===== src/rtl/piccolo128_dec_if.sv =====
// piccolo128_dec_if: key/block handshake bundle for the Piccolo-128 decryption core.
// Optional macro PICCOLO128_DEC_ENCMODE_EN adds the per-block `mode` select.
interface piccolo128_dec_if;
    logic         key_load;
    logic [127:0] key_in;
    logic         start;
    logic [63:0]  ct_in;
`ifdef PICCOLO128_DEC_ENCMODE_EN
    logic         mode;
`endif
    logic         key_ready;
    logic         busy;
    logic         done;
    logic [63:0]  pt_out;

`ifdef PICCOLO128_DEC_ENCMODE_EN
    modport master (
        output key_load, key_in, start, ct_in, mode,
        input  key_ready, busy, done, pt_out
    );
    modport slave (
        input  key_load, key_in, start, ct_in, mode,
        output key_ready, busy, done, pt_out
    );
`else
    modport master (
        output key_load, key_in, start, ct_in,
        input  key_ready, busy, done, pt_out
    );
    modport slave (
        input  key_load, key_in, start, ct_in,
        output key_ready, busy, done, pt_out
    );
`endif
endinterface


===== src/rtl/piccolo128_dec.sv =====
// piccolo128_dec: iterative Piccolo-128 decryption, one round per clock.
// Round keys are expanded once per key load into a 31x32 store and replayed
// from the top for every block. Defining PICCOLO128_DEC_ENCMODE_EN adds an
// encrypt direction selected per block by bus.mode.
module piccolo128_dec (
    input logic             clk,
    input logic             reset,
    piccolo128_dec_if.slave bus
);

    localparam int unsigned NR    = 31;
    localparam int unsigned RK_AW = 5;

    typedef enum logic [1:0] {StIdle, StKexp, StDec} state_e;

    // ---------------------------------------------------------------------
    // Cipher primitives
    // ---------------------------------------------------------------------
    function automatic logic [3:0] sbox(input logic [3:0] x);
        logic [3:0] y;
        case (x)
            4'h0: y = 4'he;
            4'h1: y = 4'h4;
            4'h2: y = 4'hb;
            4'h3: y = 4'h2;
            4'h4: y = 4'h3;
            4'h5: y = 4'h8;
            4'h6: y = 4'h0;
            4'h7: y = 4'h9;
            4'h8: y = 4'h1;
            4'h9: y = 4'ha;
            4'ha: y = 4'h7;
            4'hb: y = 4'hf;
            4'hc: y = 4'h6;
            4'hd: y = 4'hc;
            4'he: y = 4'h5;
            default: y = 4'hd;
        endcase
        return y;
    endfunction

    // Multiply by x in GF(2^4) mod x^4+x+1.
    function automatic logic [3:0] mul2(input logic [3:0] x);
        return {x[2:0], 1'b0} ^ {2'b00, x[3], x[3]};
    endfunction

    function automatic logic [3:0] mul3(input logic [3:0] x);
        return mul2(x) ^ x;
    endfunction

    // F: S-layer, diffusion matrix M, S-layer. Nibble 0 is the MSB nibble.
    function automatic logic [15:0] f_fn(input logic [15:0] x);
        logic [3:0] s0, s1, s2, s3;
        logic [3:0] y0, y1, y2, y3;
        s0 = sbox(x[15:12]);
        s1 = sbox(x[11:8]);
        s2 = sbox(x[7:4]);
        s3 = sbox(x[3:0]);
        y0 = mul2(s0) ^ mul3(s1) ^ s2       ^ s3;
        y1 = s0       ^ mul2(s1) ^ mul3(s2) ^ s3;
        y2 = s0       ^ s1       ^ mul2(s2) ^ mul3(s3);
        y3 = mul3(s0) ^ s1       ^ s2       ^ mul2(s3);
        return {sbox(y0), sbox(y1), sbox(y2), sbox(y3)};
    endfunction

    // Round permutation: output bytes (0..7) take input bytes (2,7,4,1,6,3,0,5).
    function automatic logic [63:0] rp_fn(input logic [63:0] x);
        return {x[47:40], x[7:0], x[31:24], x[55:48],
                x[15:8], x[39:32], x[63:56], x[23:16]};
    endfunction

    // Key word k_idx, k0 being the most significant 16 bits.
    function automatic logic [15:0] kword(input logic [127:0] key, input logic [2:0] idx);
        return key[{~idx, 4'b0000} +: 16];
    endfunction

    // (k0..k7) <- (k2,k1,k6,k7,k0,k3,k4,k5)
    function automatic logic [127:0] key_perm(input logic [127:0] k);
        return {k[95:80], k[111:96], k[31:16], k[15:0],
                k[127:112], k[79:64], k[63:48], k[47:32]};
    endfunction

    // {wk0, wk1, wk2, wk3} from the original master key.
    function automatic logic [63:0] whiten_keys(input logic [127:0] k);
        return {k[127:120], k[103:96],   // wk0 = k0L | k1R
                k[111:104], k[119:112],  // wk1 = k1L | k0R
                k[63:56],   k[7:0],      // wk2 = k4L | k7R
                k[15:8],    k[55:48]};   // wk3 = k7L | k4R
    endfunction

    // ---------------------------------------------------------------------
    // State
    // ---------------------------------------------------------------------
    state_e             state_q;
    logic [RK_AW-1:0]   cnt_q;
    logic [127:0]       key_q;
    logic [63:0]        wk_q;
    logic [63:0]        x_q;
    logic [63:0]        pt_q;
    logic               done_q;
    logic               busy_q;
    logic               key_ready_q;
`ifdef PICCOLO128_DEC_ENCMODE_EN
    logic               mode_q;
`endif

    logic [31:0]        rk_mem [NR];

    // ---------------------------------------------------------------------
    // Combinational datapath
    // ---------------------------------------------------------------------
    logic [127:0]       kexp_key;
    logic [31:0]        kexp_pair;
    logic [31:0]        con_word;
    logic [4:0]         con_c;
    logic [RK_AW-1:0]   rd_addr;
    logic               rk_swap;
    logic [31:0]        rk_word;
    logic [15:0]        rk0;
    logic [15:0]        rk1;
    logic [63:0]        round_out;
    logic [63:0]        x_next;
    logic [63:0]        in_mask;
    logic [63:0]        out_mask;

    // Key schedule step: cycle i emits {rk_2i, rk_2i+1}; the word permutation
    // lands on every fourth cycle, just before rk_{8m+6} is taken from k0.
    always_comb begin
        kexp_key  = (cnt_q[1:0] == 2'd3) ? key_perm(key_q) : key_q;
        con_c     = cnt_q + 5'd1;
        con_word  = {con_c, 5'd0, con_c, 2'b00, con_c, 5'd0, con_c} ^ 32'h6547a98b;
        kexp_pair = '0;
        unique case (cnt_q[1:0])
            2'd0: kexp_pair = {kword(kexp_key, 3'd2), kword(kexp_key, 3'd3)};
            2'd1: kexp_pair = {kword(kexp_key, 3'd4), kword(kexp_key, 3'd5)};
            2'd2: kexp_pair = {kword(kexp_key, 3'd6), kword(kexp_key, 3'd7)};
            2'd3: kexp_pair = {kword(kexp_key, 3'd0), kword(kexp_key, 3'd1)};
        endcase
        kexp_pair = kexp_pair ^ con_word;
    end

    // One Feistel round; decryption walks the store backwards and swaps the
    // pair on odd rounds. RP is skipped on the final round.
    always_comb begin
        rd_addr = RK_AW'(NR - 1) - cnt_q;
        rk_swap = cnt_q[0];
`ifdef PICCOLO128_DEC_ENCMODE_EN
        if (mode_q) begin
            rd_addr = cnt_q;
            rk_swap = 1'b0;
        end
`endif
        rk_word   = rk_mem[rd_addr];
        rk0       = rk_swap ? rk_word[15:0]  : rk_word[31:16];
        rk1       = rk_swap ? rk_word[31:16] : rk_word[15:0];
        round_out = {x_q[63:48], x_q[47:32] ^ f_fn(x_q[63:48]) ^ rk0,
                     x_q[31:16], x_q[15:0]  ^ f_fn(x_q[31:16]) ^ rk1};
        x_next    = (cnt_q == RK_AW'(NR - 1)) ? round_out : rp_fn(round_out);
    end

    // Whitening masks on X0/X2: wk2/wk3 in and wk0/wk1 out when decrypting.
    always_comb begin
        in_mask  = {wk_q[31:16], 16'h0000, wk_q[15:0], 16'h0000};
        out_mask = {wk_q[63:48], 16'h0000, wk_q[47:32], 16'h0000};
`ifdef PICCOLO128_DEC_ENCMODE_EN
        if (bus.mode) begin
            in_mask = {wk_q[63:48], 16'h0000, wk_q[47:32], 16'h0000};
        end
        if (mode_q) begin
            out_mask = {wk_q[31:16], 16'h0000, wk_q[15:0], 16'h0000};
        end
`endif
    end

    // Round-key store write port; contents are don't-care until a key load.
    always_ff @(posedge clk) begin
        if (state_q == StKexp) begin
            rk_mem[cnt_q] <= kexp_pair;
        end
    end

    // Control FSM with registered outputs.
    always_ff @(posedge clk or negedge reset) begin
        if (!reset) begin
            state_q     <= StIdle;
            cnt_q       <= '0;
            key_q       <= '0;
            wk_q        <= '0;
            x_q         <= '0;
            pt_q        <= '0;
            done_q      <= 1'b0;
            busy_q      <= 1'b0;
            key_ready_q <= 1'b0;
`ifdef PICCOLO128_DEC_ENCMODE_EN
            mode_q      <= 1'b0;
`endif
        end else begin
            done_q <= 1'b0;
            unique case (state_q)
                StIdle: begin
                    // key_load has priority; start needs a complete key set.
                    if (bus.key_load) begin
                        state_q     <= StKexp;
                        key_q       <= bus.key_in;
                        wk_q        <= whiten_keys(bus.key_in);
                        key_ready_q <= 1'b0;
                        busy_q      <= 1'b1;
                        cnt_q       <= '0;
                    end else if (bus.start && key_ready_q) begin
                        state_q <= StDec;
                        x_q     <= bus.ct_in ^ in_mask;
                        busy_q  <= 1'b1;
                        cnt_q   <= '0;
`ifdef PICCOLO128_DEC_ENCMODE_EN
                        mode_q  <= bus.mode;
`endif
                    end
                end
                StKexp: begin
                    key_q <= kexp_key;
                    if (cnt_q == RK_AW'(NR - 1)) begin
                        state_q     <= StIdle;
                        busy_q      <= 1'b0;
                        key_ready_q <= 1'b1;
                    end else begin
                        cnt_q <= cnt_q + RK_AW'(1);
                    end
                end
                StDec: begin
                    // Counts 0..30 are rounds; count 31 is the output-whitening cycle.
                    if (cnt_q == RK_AW'(NR)) begin
                        state_q <= StIdle;
                        pt_q    <= x_q ^ out_mask;
                        done_q  <= 1'b1;
                        busy_q  <= 1'b0;
                    end else begin
                        x_q   <= x_next;
                        cnt_q <= cnt_q + RK_AW'(1);
                    end
                end
                default: state_q <= StIdle;
            endcase
        end
    end

    assign bus.key_ready = key_ready_q;
    assign bus.busy      = busy_q;
    assign bus.done      = done_q;
    assign bus.pt_out    = pt_q;

endmodule


===== src/flat_wrapper.sv =====
// flat-port wrapper written by rule: the top's interface ports become plain ports
module piccolo128_dec_flat 
  (clk, reset, bus_key_load, bus_key_in, bus_start, bus_ct_in, bus_key_ready, bus_busy, bus_done, bus_pt_out);
  piccolo128_dec_if bus_i ();
  input logic clk;
  input logic reset;
  input wire logic [$bits(bus_i.key_load)-1:0] bus_key_load;
  input wire logic [$bits(bus_i.key_in)-1:0] bus_key_in;
  input wire logic [$bits(bus_i.start)-1:0] bus_start;
  input wire logic [$bits(bus_i.ct_in)-1:0] bus_ct_in;
  output wire logic [$bits(bus_i.key_ready)-1:0] bus_key_ready;
  output wire logic [$bits(bus_i.busy)-1:0] bus_busy;
  output wire logic [$bits(bus_i.done)-1:0] bus_done;
  output wire logic [$bits(bus_i.pt_out)-1:0] bus_pt_out;
  assign bus_i.key_load = bus_key_load;
  assign bus_i.key_in = bus_key_in;
  assign bus_i.start = bus_start;
  assign bus_i.ct_in = bus_ct_in;
  assign bus_key_ready = bus_i.key_ready;
  assign bus_busy = bus_i.busy;
  assign bus_done = bus_i.done;
  assign bus_pt_out = bus_i.pt_out;
  piccolo128_dec u_core (.clk(clk), .reset(reset), .bus(bus_i));
endmodule

===== config.mk =====
export PLATFORM = ihp-sg13g2
export DESIGN_NAME = piccolo128_dec_flat
export DESIGN_NICKNAME = d
export VERILOG_FILES = /design/src/rtl/piccolo128_dec_if.sv /design/src/rtl/piccolo128_dec.sv /design/src/flat_wrapper.sv
export SDC_FILE = /design/constraint.sdc
export NUM_CORES = 2
export LEC_CHECK = 0
export BUFFER_PORTS_ARGS = -buffer_cell sg13g2_buf_2
export CAP_MARGIN = 20
export CORE_ASPECT_RATIO = 1.5
export CORE_MARGIN = 22
export CORE_UTILIZATION = 40
export CTS_BUF_LIST = sg13g2_buf_8
export DETAILED_ROUTE_END_ITERATION = 6
export SLEW_MARGIN = 20
export SYNTH_ARGS = -nofsm -noshare
export SYNTH_HDL_FRONTEND = slang
export SYNTH_SLANG_ARGS = --single-unit

===== constraint.sdc =====
create_clock -name clk -period 1.7 [get_ports clk]
set_input_delay 0.51 -clock clk [delete_from_list [all_inputs] [get_ports clk]]
set_output_delay 0.51 -clock clk [all_outputs]
set_load 0.005 [all_outputs]

==> flow_summary_export.csv <==
group,metric,value,unit
outcome,outcome,"finished with violations",
outcome,violations,"max-fanout violations, negative setup slack",
floorplan,fp.dieW,488,µm
yosys,ys_seq_elements,1322,
sta,final_hold_viol_count,0,
yosys,syn_area,0.118,mm²
clock_tree,clk_latency,0.50,ns
clock_tree,cts_hold_buffers,0,
sta,fmax,423,MHz
sta,setup_violations,722,
clock_tree,cts_tree,"done",
run,cap_violations,0,
yosys,avgSynthCellArea,18.9,µm²
sta,finalCritPeriodShare,1.39,
yosys,ys_warn_count,1,
clock_tree,cts_buffers,215,
placed_design,placed_cell_area,0.140,mm²
drt,viasPerCell,6.38,
sta,layout_setup_ws,-0.662,ns
yosys,ys.flop_type,"dfrbpq_1",
clock_tree,h-tree-depth,5,
yosys,ys_seq_area_frac,0.549,
drt,ant_nets,0,
setup_path,crit_chain,"and3_2 > xnor2_1 > buf_2 > buf_1 > buf_1 > buf_4 > buf_2 > o21ai_1 > buf_8 > o21ai_1 > xor2_1 > xnor2_1 > a221oi_1",
placed_design,io_buffers,262,
final_layout,final_util,0.508,
setup_path,cp_data_required_time,2.05,ns
drt,drc,0,
drt,metal3WireLength,117000,µm
yosys,postSynthCellCount,6232,
floorplan,die-area,0.346,mm²
final_layout,diodes,0,
final_layout,fin_nets,8852,
floorplan,placement_rows,175,
floorplan,core-area,0.293,mm²
placed_design,globalplace.congestion,0.576,
floorplan,boundaryPins,263,
floorplan,n_tap_cell,0,
final_layout,syn2layout_area_growth,26.1,%
drt,drt_iter0_drc,4338,
setup_path,critical_path.max_fanout,5,
final_layout,final_cell_mix,"nand2_1 (1408), dfrbpq_1 (1315), o21ai_1 (1155)",
sta,worst_slew_pin_slew,0.456,ns
sta,maxSlewHeadroom,0.818,
global_route,grt_antenna_before_repair,0,
setup_path,arrival,2.71,ns
sta,drv_fanout,1,
drt,wl_per_cell,35.5,µm
final_layout,final_area,0.149,mm²
global_route,grt.overflow.total,0,
drt,wl_metal2,166000,µm
drt,wl,308000,µm
setup_path,crit_type,"flip-flop to flip-flop",
setup_path,cpMaxStageDelayCell,"dfrbpq_2",
floorplan,start_util,0.403,
clock_tree,clk_pin_slew,0.04,ns
placed_design,place.detailed.hpwl,245000,µm
global_route,grt_pass1_wl,434000,µm
clock_tree,cts.sinks,1322,
clock_tree,cts-root-buf,"buf_8",
floorplan,die_h,709,µm
sta,drv_slew,0,
final_layout,final_layout_size_suffix_gt1_frac,0.180,
global_route,grt_max_degree,17,
clock_tree,cts_max_path_buffers,4,
setup_path,cp-start-kind,"flip-flop",
sta,finalClockSkew,0.0261,ns
drt,vias,55219,
sta,rsz0062_at_grt,"yes",
drt,drtPass1Iterations,5,
min_path,hold_path.class,"input pin to flip-flop",
global_route,first_global_vias,52548,
drt,wl_metal4,24100,µm
final_layout,final_common_cell,"nand2_1",
sta,period_needed,2.36,ns
setup_path,crit_path_end_kind,"flip-flop",
global_route,grt_usage,0.111,
setup_path,critPathMaxStageDelay,0.24,ns
yosys,ys_types,36,
sta,setup_tns,-90.67,ns
-- cell type report --
type,count,area (µm²)
clock buffer,221,5210
clock inverter,1,18.1
fill,15990,144000
inverter,43,236
multi-input combinational,4200,46800
sequential,1322,64800
tie,992,7200
timing repair buffer,1882,24700
-- worst paths after layout --
check                                        end                   from  slack (ns)  cells after the start
max reg2reg                       u_core.x_q[28]        u_core.cnt_q[1]       -0.66                     13
min                             u_core.key_q[37]         bus_key_in[37]        0.21                      3
min in group asynchronous        u_core.wk_q[29]                  reset        0.24                      1
max in group asynchronous        u_core.bus.done                  reset        0.82                      4
max                               u_core.x_q[28]        u_core.cnt_q[1]       -0.66                     13
min reg2reg                u_core.rk_mem[14][22]  u_core.rk_mem[14][22]        0.28                      2
-- cell usage after synthesis, types with 47 or more instances --
library cell / number / area, µm²
nand2_1: 1439 / 10400
dfrbpq_1: 1322 / 64800
o21ai_1: 1155 / 10500
buf_2: 273 / 2480
buf_1: 257 / 1870
xnor2_1: 248 / 3600
mux2_1: 247 / 4480
mux4_1: 228 / 8690
a21oi_1: 176 / 1600
nor2_1: 173 / 1260
a22oi_1: 172 / 1870
buf_4: 116 / 1680
nand3_1: 88 / 798
a221oi_1: 67 / 973
nand2b_1: 47 / 426
-- stage by stage --
stage	hold slack, ns	worst slack (ns)	std cells
CTS	0.0749	-0.623	8600
global route	0.0218	-0.763	8661
global placement	0.269	-0.825	8319
floorplan	0.260	-0.117	7223
finish	0.209	-0.662	8661
detailed placement	0.275	-0.834	8319
-- critical path: cells and delay by family (launching register included) --
family / cells / cell delay [ns]
xor+xnor: 3 / 0.48
simple gates: 1 / 0.21
flops: 1 / 0.24
compound gates: 3 / 0.58
buf+inv: 6 / 0.69
-- cell families (layout without fill, tap and decap cells) --
logic type,Yosys count,after routing,synth area share
simple gates,1858,1858,0.119
buf+inv,709,2147,0.0583
xor+xnor,281,281,0.0346
flops,1322,1322,0.549
compound gates,1586,1586,0.128
other cells,1,992,0.0000615
mux,475,475,0.112
-- flip-flops by register name, summed over array words and instances (netlist names) --
| register | flops |
|---|---|
| u_core.bus.busy | 1 |
| u_core.bus.done | 1 |
| u_core.bus.key_ready | 1 |
| u_core.bus.pt_out | 64 |
| u_core.cnt_q | 5 |
| u_core.key_q | 128 |
| u_core.rk_mem | 992 |
| u_core.state_q | 2 |
| u_core.wk_q | 64 |
| u_core.x_q | 64 |
-- per-layer routing --
| metal | vias to the layer above | GRT usage | share of wire |
|---|---|---|---|
| Metal1 | 26732 | - | - |
| Metal2 | 26223 | 0.295 | 0.54 |
| Metal3 | 2242 | 0.152 | 0.38 |
| Metal4 | 22 | 0.0117 | 0.078 |
| Metal5 | - | 0 | 0.00068 |
-- timing repair --
action                                  4_1_cts  5_1_grt
gates resized for setup                     272      124
endpoints found under the setup margin     1041     1009
endpoints found under the hold margin         0        0
setup buffers                                63       63
cloned                                        0        0
pin swaps                                    82       99
Power is not shown: default switching activity piles up to over one toggle a cycle in this logic, so the estimate is an artifact.
